File: src/rtl/ahb_cmd_master_if.sv
// Command-side and AHB-Lite-side signal bundle for the single-transfer AHB command master.
// The master modport is the view of ahb_cmd_master; the slave modport is the view of whatever drives it.
interface ahb_cmd_master_if #(
    parameter int AWIDTH = 10
);
    logic              CMD_VALID;
    logic              CMD_READY;
    logic              CMD_WRITE;
    logic [AWIDTH-1:0] CMD_ADDR;
    logic [1:0]        CMD_SIZE;
    logic [31:0]       CMD_WDATA;
    logic              RSP_VALID;
    logic [31:0]       RSP_RDATA;
    logic              RSP_ERROR;
    logic [AWIDTH-1:0] HADDR;
    logic [1:0]        HTRANS;
    logic              HWRITE;
    logic [2:0]        HSIZE;
    logic [2:0]        HBURST;
    logic              HMASTLOCK;
    logic [3:0]        HPROT;
    logic [31:0]       HWDATA;
    logic [31:0]       HRDATA;
    logic              HREADY;
    logic              HRESP;

    modport master (
        input  CMD_VALID, CMD_WRITE, CMD_ADDR, CMD_SIZE, CMD_WDATA,
        input  HRDATA, HREADY, HRESP,
        output CMD_READY, RSP_VALID, RSP_RDATA, RSP_ERROR,
        output HADDR, HTRANS, HWRITE, HSIZE, HBURST, HMASTLOCK, HPROT, HWDATA
    );

    modport slave (
        output CMD_VALID, CMD_WRITE, CMD_ADDR, CMD_SIZE, CMD_WDATA,
        output HRDATA, HREADY, HRESP,
        input  CMD_READY, RSP_VALID, RSP_RDATA, RSP_ERROR,
        input  HADDR, HTRANS, HWRITE, HSIZE, HBURST, HMASTLOCK, HPROT, HWDATA
    );
endinterface

File: src/rtl/ahb_cmd_master.sv
// Turns one command at a time into a single non-overlapped AHB-Lite transfer and reports
// completion with a one-cycle response pulse; illegal or misaligned commands complete at once with an error.
module ahb_cmd_master #(
    parameter int          AWIDTH    = 10,
    parameter logic [3:0]  HPROT_VAL = 4'b0011
) (
    input  logic                 HCLK,
    input  logic                 HRESETN,
    ahb_cmd_master_if.master     bus
);
    localparam logic [1:0] HTRANS_IDLE   = 2'b00;
    localparam logic [1:0] HTRANS_NONSEQ = 2'b10;

    typedef enum logic [1:0] {
        IDLE,
        ADDR,
        DATA
    } state_t;

    state_t      state;
    state_t      state_next;
    logic        cmd_legal;
    logic [31:0] wdata_q;

    assign bus.CMD_READY = (state == IDLE);
    assign bus.HBURST    = 3'b000;
    assign bus.HMASTLOCK = 1'b0;
    assign bus.HPROT     = HPROT_VAL;

    // Halfwords need bit 0 clear, words need bits 1:0 clear; size 3 is never legal.
    always_comb begin
        cmd_legal = 1'b0;
        case (bus.CMD_SIZE)
            2'd0:    cmd_legal = 1'b1;
            2'd1:    cmd_legal = ~bus.CMD_ADDR[0];
            2'd2:    cmd_legal = (bus.CMD_ADDR[1:0] == 2'b00);
            default: cmd_legal = 1'b0;
        endcase
    end

    always_ff @(posedge HCLK or negedge HRESETN) begin
        if (!HRESETN) begin
            state <= IDLE;
        end else begin
            state <= state_next;
        end
    end

    always_comb begin
        state_next = state;
        case (state)
            IDLE:    if (bus.CMD_VALID && cmd_legal) state_next = ADDR;
            ADDR:    if (bus.HREADY) state_next = DATA;
            DATA:    if (bus.HREADY) state_next = IDLE;
            default: state_next = IDLE;
        endcase
    end

    // Bus and response registers; address-phase outputs simply hold while HREADY is low.
    always_ff @(posedge HCLK or negedge HRESETN) begin
        if (!HRESETN) begin
            bus.HADDR     <= '0;
            bus.HTRANS    <= HTRANS_IDLE;
            bus.HWRITE    <= 1'b0;
            bus.HSIZE     <= 3'b000;
            bus.HWDATA    <= 32'h0;
            bus.RSP_VALID <= 1'b0;
            bus.RSP_RDATA <= 32'h0;
            bus.RSP_ERROR <= 1'b0;
            wdata_q       <= 32'h0;
        end else begin
            bus.RSP_VALID <= 1'b0;
            case (state)
                IDLE: begin
                    if (bus.CMD_VALID) begin
                        if (cmd_legal) begin
                            bus.HADDR  <= bus.CMD_ADDR;
                            bus.HWRITE <= bus.CMD_WRITE;
                            bus.HSIZE  <= {1'b0, bus.CMD_SIZE};
                            bus.HTRANS <= HTRANS_NONSEQ;
                            wdata_q    <= bus.CMD_WDATA;
                        end else begin
                            bus.RSP_VALID <= 1'b1;
                            bus.RSP_ERROR <= 1'b1;
                            bus.RSP_RDATA <= 32'h0;
                        end
                    end
                end
                ADDR: begin
                    if (bus.HREADY) begin
                        bus.HTRANS <= HTRANS_IDLE;
                        if (bus.HWRITE) bus.HWDATA <= wdata_q;
                    end
                end
                DATA: begin
                    // A low HREADY here may be the first half of an ERROR response, so HRESP is ignored until HREADY rises.
                    if (bus.HREADY) begin
                        if (!bus.HWRITE) bus.RSP_RDATA <= bus.HRDATA;
                        bus.RSP_ERROR <= bus.HRESP;
                        bus.RSP_VALID <= 1'b1;
                    end
                end
                default: ;
            endcase
        end
    end
endmodule

File: src/flat_wrapper.sv
// flat-port wrapper written by rule: the top's interface ports become plain ports
module ahb_cmd_master_flat 
#(
    parameter int          AWIDTH    = 10,
    parameter logic [3:0]  HPROT_VAL = 4'b0011
)
  (HCLK, HRESETN, bus_CMD_VALID, bus_CMD_WRITE, bus_CMD_ADDR, bus_CMD_SIZE, bus_CMD_WDATA, bus_HRDATA, bus_HREADY, bus_HRESP, bus_CMD_READY, bus_RSP_VALID, bus_RSP_RDATA, bus_RSP_ERROR, bus_HADDR, bus_HTRANS, bus_HWRITE, bus_HSIZE, bus_HBURST, bus_HMASTLOCK, bus_HPROT, bus_HWDATA);
  ahb_cmd_master_if #(.AWIDTH(AWIDTH)) bus_i ();
  input  logic HCLK;
  input  logic HRESETN;
  input wire logic [$bits(bus_i.CMD_VALID)-1:0] bus_CMD_VALID;
  input wire logic [$bits(bus_i.CMD_WRITE)-1:0] bus_CMD_WRITE;
  input wire logic [$bits(bus_i.CMD_ADDR)-1:0] bus_CMD_ADDR;
  input wire logic [$bits(bus_i.CMD_SIZE)-1:0] bus_CMD_SIZE;
  input wire logic [$bits(bus_i.CMD_WDATA)-1:0] bus_CMD_WDATA;
  input wire logic [$bits(bus_i.HRDATA)-1:0] bus_HRDATA;
  input wire logic [$bits(bus_i.HREADY)-1:0] bus_HREADY;
  input wire logic [$bits(bus_i.HRESP)-1:0] bus_HRESP;
  output wire logic [$bits(bus_i.CMD_READY)-1:0] bus_CMD_READY;
  output wire logic [$bits(bus_i.RSP_VALID)-1:0] bus_RSP_VALID;
  output wire logic [$bits(bus_i.RSP_RDATA)-1:0] bus_RSP_RDATA;
  output wire logic [$bits(bus_i.RSP_ERROR)-1:0] bus_RSP_ERROR;
  output wire logic [$bits(bus_i.HADDR)-1:0] bus_HADDR;
  output wire logic [$bits(bus_i.HTRANS)-1:0] bus_HTRANS;
  output wire logic [$bits(bus_i.HWRITE)-1:0] bus_HWRITE;
  output wire logic [$bits(bus_i.HSIZE)-1:0] bus_HSIZE;
  output wire logic [$bits(bus_i.HBURST)-1:0] bus_HBURST;
  output wire logic [$bits(bus_i.HMASTLOCK)-1:0] bus_HMASTLOCK;
  output wire logic [$bits(bus_i.HPROT)-1:0] bus_HPROT;
  output wire logic [$bits(bus_i.HWDATA)-1:0] bus_HWDATA;
  assign bus_i.CMD_VALID = bus_CMD_VALID;
  assign bus_i.CMD_WRITE = bus_CMD_WRITE;
  assign bus_i.CMD_ADDR = bus_CMD_ADDR;
  assign bus_i.CMD_SIZE = bus_CMD_SIZE;
  assign bus_i.CMD_WDATA = bus_CMD_WDATA;
  assign bus_i.HRDATA = bus_HRDATA;
  assign bus_i.HREADY = bus_HREADY;
  assign bus_i.HRESP = bus_HRESP;
  assign bus_CMD_READY = bus_i.CMD_READY;
  assign bus_RSP_VALID = bus_i.RSP_VALID;
  assign bus_RSP_RDATA = bus_i.RSP_RDATA;
  assign bus_RSP_ERROR = bus_i.RSP_ERROR;
  assign bus_HADDR = bus_i.HADDR;
  assign bus_HTRANS = bus_i.HTRANS;
  assign bus_HWRITE = bus_i.HWRITE;
  assign bus_HSIZE = bus_i.HSIZE;
  assign bus_HBURST = bus_i.HBURST;
  assign bus_HMASTLOCK = bus_i.HMASTLOCK;
  assign bus_HPROT = bus_i.HPROT;
  assign bus_HWDATA = bus_i.HWDATA;
  ahb_cmd_master #(.AWIDTH(AWIDTH), .HPROT_VAL(HPROT_VAL)) u_core (.HCLK(HCLK), .HRESETN(HRESETN), .bus(bus_i));
endmodule
File: config.mk
export PLATFORM = ihp-sg13g2
export DESIGN_NAME = ahb_cmd_master_flat
export DESIGN_NICKNAME = d
export VERILOG_FILES = /design/src/rtl/ahb_cmd_master_if.sv /design/src/rtl/ahb_cmd_master.sv /design/src/flat_wrapper.sv
export SDC_FILE = /design/constraint.sdc
export NUM_CORES = 1
export LEC_CHECK = 0
export BUFFER_PORTS_ARGS = -buffer_cell sg13g2_buf_4
export CAP_MARGIN = 15
export CORE_MARGIN = 22
export CORE_UTILIZATION = 40
export CTS_CLUSTER_SIZE = 5
export DETAILED_ROUTE_END_ITERATION = 6
export PLACE_DENSITY = 0.71
export SLEW_MARGIN = 5
export SYNTH_ARGS = -nofsm -noshare
export SYNTH_HDL_FRONTEND = slang
export SYNTH_SLANG_ARGS = --single-unit
File: constraint.sdc
create_clock -name HCLK -period 1.2 [get_ports HCLK]
set_clock_uncertainty 0.2 [all_clocks]
set_input_delay 0.18 -clock HCLK [delete_from_list [all_inputs] [get_ports HCLK]]
set_output_delay 0.18 -clock HCLK [all_outputs]
set_load 0.02 [all_outputs]
==> results.py, run 1 <==
metrics = {
    "cells_and_area": {
        "fillerInstances": 779,
        "area_delta_synth_final_pct": 74.9,
        "drive_above_1_share": 0.382,
        "layout_commonest_cell": "buf_4",
        "final_cell_mix": "167 x buf_4, 111 x dfrbpq_1, 83 x dlygate4sd3_1",
        "nets": 753,
        "antennaDiodeCount": 0,
        "post-route-util": 0.721,
    },
    "routing": {
        "first_iter_violations": 128,
        "wl_per_cell_um": 29.6,
        "num_vias": 3573,
        "drt_wl_total_um": 20200,
        "drc": 0,
        "first_pass_iters": 4,
        "vias_per_cell": 5.23,
        "ant_nets": 0,
    },
    "clock_network": {
        "numCtsBuffers": 49,
        "clockBufferDepth": 3,
        "worstSkewPairLatency_ps": 360,
        "htree_levels": 5,
        "hold_buffers": 83,
        "clock_sinks": 114,
        "cts-root-buf": "buf_8",
        "clk_pin_slew_worst_paths_ps": 20,
        "cts_tree": "built",
    },
    "setup_path": {
        "crit_type": "reg -> reg",
        "crit_arrival_ps": 1250,
        "cp.required_ps": 1250,
        "worstPathMaxFanout": 8,
        "cp-end-kind": "flop",
        "crit_path_start_kind": "flop",
    },
    "grt": {
        "track_usage": 0.0766,
        "grt_pass1_wl_um": 30400,
        "antenna_found_initial": 0,
        "grt_pass1_vias": 3956,
        "grt_max_degree": 17,
        "overflow": 0,
    },
    "timing": {
        "max-slew-margin-rel": 0.932,
        "layout_setup_ws_ps": -0.309,
        "period_share": 1.00,
        "drv_slew": 0,
        "tightest_slew_ps": 171,
        "drv_fanout": 1,
        "fmax_mhz": 833,
        "layout_min_cycle_time_ps": 1200,
        "setup_viol": 1,
        "rsz0062_at_grt": "yes",
        "whs_ps": -10.4,
        "hold_viol_final": 1,
    },
    "floorplanning": {
        "nWellTaps": 0,
        "die_w_um": 188,
        "rows": 37,
        "core_area_mm2": 0.0201,
        "io_pins": 173,
        "die_h_um": 188,
        "die_area_mm2": 0.0353,
        "initial_utilization": 0.412,
    },
    "power_and_ir_drop": {
        "p_leak_nw": 535,
        "power.internal_w": 0.0132,
        "clock_power_share": 0.333,
        "ir_drop_mv": 22.5,
        "pwr-share-comb": 0.211,
        "seq_power_share": 0.456,
        "p_sw_frac": 0.207,
        "switching_power_w": 0.00344,
        "powerDensity_mw_per_mm2": 1150,
    },
    "synthesis": {
        "synth.top_cell.area_share": 0.675,
        "netlist_area_mm2": 0.00827,
        "yosysUniqueCellTypes": 21,
        "synthTopCellsByArea": "dfrbpq_1 68%, mux2_1 17%, a21o_1 4.9%, and2_1 3.5%, buf_8 1.7%",
        "ys_ff_latch": 114,
        "avgSynthCellArea_um2": 26.3,
        "yosys_warnings": 1,
        "netlist_instances": 314,
        "post-synth-top-area-cell": "dfrbpq_1",
        "yosysSeqAreaShare": 0.675,
    },
    "outcome": {
        "outcome": "finished, violations left",
        "violations": "negative hold slack, max-fanout violations, negative setup slack",
    },
    "min_path": {
        "hp-class": "in -> reg",
    },
    "flow_run": {
        "max_cap_violations": 0,
    },
    "placed_design": {
        "place_hpwl_um": 14200,
        "globalplace.congestion": 0.592,
        "post-place-ws_ps": -135,
        "place.port_buffers": 162,
    },
}
-- critical path, stage by stage (launching register included) --
cell	delay (ps)
dfrbpq_2	190
nand2b_1	110
buf_1	90
o21ai_1	50
nand3_1	100
buf_4	120
buf_4	100
a21o_1	120
-- cells in the mapped netlist (all sizes together) --
cell / count
nor2b: 1
nand2: 7
nor2: 3
nand3: 2
a21o: 32
buf: 26
a21oi: 3
nor3: 2
inv: 2
and2: 32
tiehi: 1
nand2b: 4
mux2: 77
dfrbpq: 114
tielo: 1
and3: 1
or3: 1
o21ai: 5
-- area by class of cell --
| type | count | area, um^2 | area share |
|---|---|---|---|
| sequential | 114 | 5590 | 0.386 |
| inverter | 2 | 10.9 | 0.000752 |
| timing repair buffer | 324 | 4850 | 0.335 |
| clock buffer | 49 | 1500 | 0.104 |
| multi-input combinational | 170 | 2370 | 0.164 |
| clock inverter | 14 | 76.2 | 0.00527 |
| tie | 10 | 72.6 | 0.00502 |
-- registers in the layout, summed over array words and instances, names as in the netlist --
name	cells
u_core.bus.HWDATA	32
u_core.bus.RSP_RDATA	32
u_core.wdata_q	32
u_core.bus.HADDR	10
u_core.bus.HSIZE	2
u_core.state	2
u_core.bus.HTRANS	1
u_core.bus.HWRITE	1
u_core.bus.RSP_ERROR	1
u_core.bus.RSP_VALID	1
-- final timing paths --
| path | start | end | slack [ps] | cells after the start |
|---|---|---|---|---|
| setup reg to reg | u_core.state[1] | u_core.bus.RSP_RDATA[5] | -0.3 | 7 |
| min in group asynchronous | HRESETN | u_core.wdata_q[0] | 330 | 3 |
| hold reg to reg | u_core.bus.HTRANS[1] | u_core.bus.HTRANS[1] | 100 | 2 |
| setup / recovery | u_core.state[1] | u_core.bus.RSP_RDATA[5] | -0.3 | 7 |
| max in group asynchronous | HRESETN | u_core.bus.RSP_RDATA[23] | 220 | 4 |
| hold / removal | bus_CMD_VALID | u_core.bus.RSP_VALID | -10 | 5 |
-- power groups by stage --
| stage | sequential (W) | clock, W | combinational (W) |
|---|---|---|---|
| after floorplan | 0.00797 | 0 | 0.000980 |
| after global placement | 0.00758 | 0 | 0.00316 |
| after detailed placement | 0.00760 | 0 | 0.00322 |
| after CTS | 0.00758 | 0.00557 | 0.00343 |
| after global routing | 0.00768 | 0.00577 | 0.00372 |
| final | 0.00757 | 0.00552 | 0.00350 |
-- layer usage --
layer	wire [um]	vias to the layer above	track usage
Metal1	-	1895	-
Metal4	118	0	0
Metal3	8530	19	0.117
Metal2	11600	1659	0.199
Metal5	0	-	0
-- repair_timing --
item / 4_1_cts / 5_1_grt
resized for setup: 7 / 20
hold endpoints to repair: 103 / 1
setup buffers: 5 / 14
pin swaps: 2 / 1
endpoints found under the setup margin: 78 / 84
-- metrics by stage --
stage / area (um^2) / power, W / TNS [ps] / std cells
2_1_floorplan: 8340 / 0.00895 / 0 / 322
3_5_place_dp: 11100 / 0.0108 / -5430 / 518
4_1_cts: 14100 / 0.0166 / 0 / 669
3_3_place_gp: 11100 / 0.0107 / -4500 / 518
5_1_grt: 14500 / 0.0172 / -1690 / 683
6_report: 14500 / 0.0166 / -0.309 / 683
-- kinds of logic after synthesis --
logic type | count (synthesis) | share of synthesized area
DFF | 114 | 0.675
and+or+nand+nor | 53 | 0.0586
muxes | 77 | 0.169
AOI/OAI and AO/OA | 40 | 0.0579
other | 2 | 0.00175
buffers and inverters | 28 | 0.0379
No activity file was read; power rests on OpenSTA's default activity.
==> run 2, diff against run 1 <==
- PLACE_DENSITY: 0.71 -> 0.68
- clock period: 1.2 -> 1.35 ns (I/O delays scaled with it)
==> run 2 against run 1 <==
Compared with the run above:
- count of clock-buffer cells in the layout is the same
- the flow finishes with violations (negative hold slack, max-fanout violations)
- final cell count shrank 5.0%
- non-clock buffer count shrank 34
- clock power shrank 11%
- global-route usage grew 0.29 points
- sequential share of layout area grew 1.7 points
- critical path type is now in -> reg
==> results.py, run 2 (synthesis results as in run 1) <==
metrics = {
    "outcome": {
        "outcome": "finished, violations left",
        "violations": "negative hold slack, max-fanout violations",
    },
    "setup_path": {
        "ff2ff_path_depth": 5,
        "crit_path_start_kind": "primary input",
        "crit_arrival_ps": 1360,
        "cp.required_ps": 1390,
        "cp-end-kind": "flop",
        "worstPathMaxFanout": 8,
        "crit_type": "in -> reg",
    },
    "routing": {
        "first_pass_iters": 4,
        "metal3WireLength_um": 8150,
        "first_iter_violations": 163,
        "wl_per_cell_um": 31.8,
        "ant_nets": 0,
        "vias_per_cell": 5.40,
        "wl_metal4_um": 204,
        "num_vias": 3503,
        "drt_wl_total_um": 20600,
        "drc": 0,
        "wl_metal2_um": 12300,
    },
    "placed_design": {
        "globalplace.congestion": 0.565,
        "post-place-ws_ps": -31.3,
        "place_hpwl_um": 14400,
        "place.port_buffers": 162,
    },
    "cells_and_area": {
        "reg_top3": "u_core.bus.HWDATA: 32 flops, u_core.bus.RSP_RDATA: 32 flops, u_core.wdata_q: 32 flops",
        "antennaDiodeCount": 0,
        "nets": 719,
        "final_cell_mix": "171 x buf_4, 113 x dfrbpq_1, 80 x dlygate4sd3_1",
        "layout_commonest_cell": "buf_4",
        "area_delta_synth_final_pct": 67.2,
        "drive_above_1_share": 0.384,
    },
    "timing": {
        "rsz0062_at_grt": "no",
        "layout_min_cycle_time_ps": 1320,
        "whs_ps": -28.0,
        "drv_fanout": 1,
        "fmax_mhz": 758,
        "setup_viol": 0,
        "tightest_slew_ps": 234,
        "max-slew-margin-rel": 0.906,
        "setup-tns-final_ps": 0,
        "hold_viol_final": 1,
        "layout_setup_ws_ps": 30.2,
        "drv_slew": 0,
        "period_share": 0.978,
    },
    "grt": {
        "grt_pass1_vias": 3996,
        "grt_pass1_wl_um": 31300,
        "antenna_found_initial": 0,
        "grt_max_degree": 17,
        "grt_util_metal2": 0.219,
        "track_usage": 0.0795,
        "grt_use_metal3": 0.111,
        "overflow": 0,
        "grt_busiest_layer": "Metal2",
        "gr-usage-metal4": 0.00100,
    },
    "min_path": {
        "worstHoldPathCells": 5,
        "hp-class": "in -> reg",
    },
    "clock_network": {
        "cts-root-buf": "buf_8",
        "htree_levels": 5,
        "clock_sinks": 114,
        "numCtsBuffers": 49,
        "clk_pin_slew_worst_paths_ps": 20,
        "clockBufferDepth": 3,
        "cts_tree": "built",
        "postCtsSetupBuffers": 0,
        "worstSkewPairLatency_ps": 360,
    },
    "floorplanning": {
        "rows": 37,
        "io_pins": 173,
        "core_area_mm2": 0.0201,
        "die_h_um": 188,
        "die_w_um": 188,
        "die_area_mm2": 0.0353,
        "nWellTaps": 0,
        "initial_utilization": 0.412,
    },
    "flow_run": {
        "max_cap_violations": 0,
    },
    "power_and_ir_drop": {
        "p_leak_nw": 564,
        "total_power_w": 0.0146,
        "ir_drop_mv": 20.2,
        "powerDensity_mw_per_mm2": 1050,
    },
}
[run 2: changes by cell type in the layout (fill, tap and decap cells not counted), moves of 2 or more]
cell           change
buf_16             -6
dlygate4sd3_1      -3
buf_4              +4
buf_8             -10
dfrbpq_2           -2
dfrbpq_1           +2
buf_1             -20
[run 2: layout make-up]
type,count,area (um^2)
tie,10,72.6
inverter,2,10.9
fill,811,6240
sequential,114,5590
clock inverter,14,76.2
multi-input combinational,170,2370
clock buffer,49,1500
timing repair buffer,290,4210
[run 2: repair_timing]
action / in CTS / in global routing
resized for setup: 2 / 11
pin swaps: 0 / 3
endpoints found under the hold margin: 84 / 0
hold buffers: 81 / 0
setup endpoints to repair: 16 / 47
cloned: 0 / 0
[run 2: worst paths after layout]
path                                       from                        to  slack (ps)
max in group asynchronous               HRESETN   u_core.bus.RSP_RDATA[6]         190
hold / removal                        bus_HRESP      u_core.bus.RSP_ERROR         -30
hold reg to reg            u_core.bus.HTRANS[1]      u_core.bus.HTRANS[1]         100
min in group asynchronous               HRESETN  u_core.bus.RSP_RDATA[17]         250
setup reg to reg                u_core.state[1]      u_core.bus.HWDATA[1]          70
setup / recovery                     bus_HREADY  u_core.bus.RSP_RDATA[10]          30
[run 2: worst max-delay path, cell delays in order]
cell,delay [ps]
dlygate4sd3_1,390
buf_8,100
nand2_2,80
o21ai_1,100
nand3_1,100
buf_4,120
buf_2,110
a21o_1,140
[run 2: metrics by stage]
step / cells / util / hold WS [ps] / area [um^2]
after global routing: 649 / 0.689 / 32.4 / 13800
final: 649 / 0.689 / -28.0 / 13800
after global placement: 505 / 0.543 / 86.2 / 10900
after CTS: 650 / 0.688 / 74.0 / 13800
after floorplan: 322 / - / 99.1 / 8330
after detailed placement: 506 / 0.543 / 101 / 10900
[run 2: per-layer routing]
metal | share of wire | vias to the layer above
Metal5 | 0 | -
Metal2 | 0.59 | 1638
Metal1 | - | 1817
Metal4 | 0.0099 | 0
Metal3 | 0.40 | 48
[run 2: where the power goes]
group | internal, W | total, W | switching (W)
Clock | 0.00353 | 0.00491 | 0.00138
Sequential | 0.00626 | 0.00673 | 0.000474
Combinational | 0.00174 | 0.00295 | 0.00121
Total | 0.0115 | 0.0146 | 0.00305
==> run 3, diff against run 2 <==
- BUFFER_PORTS_ARGS: -buffer_cell sg13g2_buf_4 -> not set
- DONT_BUFFER_PORTS: not set -> 1
- PLACE_DENSITY: 0.68 -> 0.58
==> run 3 against run 2 <==
Compared with the run above:
- the flow still finishes with violations (negative hold slack, max-fanout violations)
- register-to-register slack improved by 30 ps
- utilization down 12 points
- wire length shrank 13%
==> results.py, run 3 (synthesis results as in run 1) <==
metrics = {
    "routing": {
        "drc": 0,
        "first_pass_iters": 4,
        "ant_nets": 0,
        "vias_per_cell": 5.95,
        "num_vias": 2822,
        "first_iter_violations": 150,
        "wl_per_cell_um": 37.7,
        "drt_wl_total_um": 17900,
    },
    "cells_and_area": {
        "area_delta_synth_final_pct": 37.7,
        "drive_above_1_share": 0.156,
        "post-route-util": 0.568,
        "reg_top3": "u_core.bus.HWDATA: 32 flops, u_core.bus.RSP_RDATA: 32 flops, u_core.wdata_q: 32 flops",
        "antennaDiodeCount": 0,
        "final_cells": 474,
        "nets": 544,
        "fillerInstances": 944,
        "final_cell_mix": "113 x dfrbpq_1, 81 x dlygate4sd3_1, 77 x mux2_1",
        "layout_commonest_cell": "dfrbpq_1",
    },
    "grt": {
        "antenna_found_initial": 0,
        "track_usage": 0.0686,
        "grt_pass1_vias": 3170,
        "grt_pass1_wl_um": 26200,
        "grt_max_degree": 115,
        "overflow": 0,
    },
    "timing": {
        "setup-tns-final_ps": 0,
        "setup_viol": 0,
        "hold_viol_final": 114,
        "whs_ps": -244,
        "rsz0062_at_grt": "no",
        "fmax_mhz": 764,
        "max-slew-margin-rel": 0.925,
        "layout_min_cycle_time_ps": 1310,
        "drv_slew": 0,
        "period_share": 0.969,
        "drv_fanout": 1,
        "tightest_slew_ps": 188,
    },
    "outcome": {
        "violations": "negative hold slack, max-fanout violations",
        "outcome": "finished, violations left",
    },
    "floorplanning": {
        "initial_utilization": 0.412,
        "io_pins": 173,
        "nWellTaps": 0,
        "rows": 37,
        "core_area_mm2": 0.0201,
        "die_area_mm2": 0.0353,
        "die_w_um": 188,
        "die_h_um": 188,
    },
    "clock_network": {
        "htree_levels": 5,
        "cts-root-buf": "buf_8",
        "clockBufferDepth": 3,
        "clock_sinks": 114,
        "numCtsBuffers": 49,
        "cts_tree": "built",
        "hold_buffers": 82,
        "clk_pin_slew_worst_paths_ps": 20,
        "worstSkewPairLatency_ps": 360,
    },
    "setup_path": {
        "worstReg2RegStart": "u_core.state[1]",
        "cp-end-kind": "flop",
        "crit_arrival_ps": 1350,
        "worstPathMaxFanout": 2,
        "worstReg2RegEnd": "u_core.bus.RSP_VALID",
        "crit_type": "in -> reg",
        "r2r_slack_ps": 100,
        "crit_path_start_kind": "primary input",
        "ff2ff_path_depth": 6,
        "cp.required_ps": 1390,
    },
    "min_path": {
        "hp-class": "in -> async",
    },
    "flow_run": {
        "max_cap_violations": 0,
    },
    "placed_design": {
        "globalplace.congestion": 0.576,
        "place.port_buffers": 0,
        "placed_cells": 326,
        "place_hpwl_um": 12100,
    },
    "power_and_ir_drop": {
        "ir_drop_mv": 11.5,
        "p_leak_nw": 667,
        "powerDensity_mw_per_mm2": 1180,
    },
}
[run 3: cell types whose count changed in the layout (fill, tap and decap cells not counted), sizes merged]
cell / change
dlygate4sd3: +1
dlygate4sd2: +1
buf: -177
[run 3: cell type report]
cell class | count | area (um^2) | share of cell area
clock inverter | 14 | 76.2 | 0.00669
tie | 10 | 72.6 | 0.00637
inverter | 2 | 10.9 | 0.000956
timing repair buffer | 115 | 1770 | 0.156
clock buffer | 49 | 1500 | 0.132
sequential | 114 | 5590 | 0.490
multi-input combinational | 170 | 2370 | 0.208
[run 3: worst max-delay path by stage]
stage / from / to / slack (ps) / cells past startpoint
6_report: bus_CMD_SIZE[1] / u_core.bus.RSP_VALID / 40 / 7
5_1_grt: u_core.state[1] / u_core.bus.RSP_RDATA[2] / 9 / 7
3_5_place_dp: bus_CMD_SIZE[0] / u_core.bus.RSP_RDATA[29] / 40 / 7
3_3_place_gp: u_core.state[1] / u_core.bus.HWDATA[31] / 60 / 4
4_1_cts: u_core.state[1] / u_core.bus.HWDATA[23] / 40 / 4
2_1_floorplan: u_core.state[0] / u_core.bus.HWDATA[10] / 150 / 5
[run 3: critical path, stage by stage]
cell	delay, ps
dlygate4sd3_1	370
a21oi_1	50
buf_1	80
o21ai_1	110
dlygate4sd3_1	400
nand2_1	50
a21oi_1	80
[run 3: what timing repair did]
item / 4_1_cts / 5_1_grt
hold endpoints to repair: 196 / 114
setup buffers: 0 / 3
endpoints found under the setup margin: 1 / 68
pin swaps: 0 / 1
gates resized for setup: 1 / 6
[run 3: per-layer routing]
| metal | wire (um) | global-route usage |
|---|---|---|
| Metal4 | 57 | 0 |
| Metal5 | 0 | 0 |
| Metal2 | 9670 | 0.170 |
| Metal3 | 8150 | 0.111 |
[run 3: report_power, final]
part           switching, W  internal [W]  total, W
Combinational      0.000359      0.000859   0.00122
Sequential          0.00105       0.00627   0.00732
Clock               0.00137       0.00354   0.00490
Total               0.00278        0.0107    0.0134
[run 3: per-stage QoR]
step,area (um^2),hold slack [ps],setup WS [ps],total power [W]
2_1_floorplan,8330,99.1,150,0.00796
3_3_place_gp,8430,103,56.9,0.00840
3_5_place_dp,8430,107,36.5,0.00844
4_1_cts,11400,-221,35.4,0.0135
5_1_grt,11400,-220,9.49,0.0140
6_report,11400,-244,41.8,0.0134
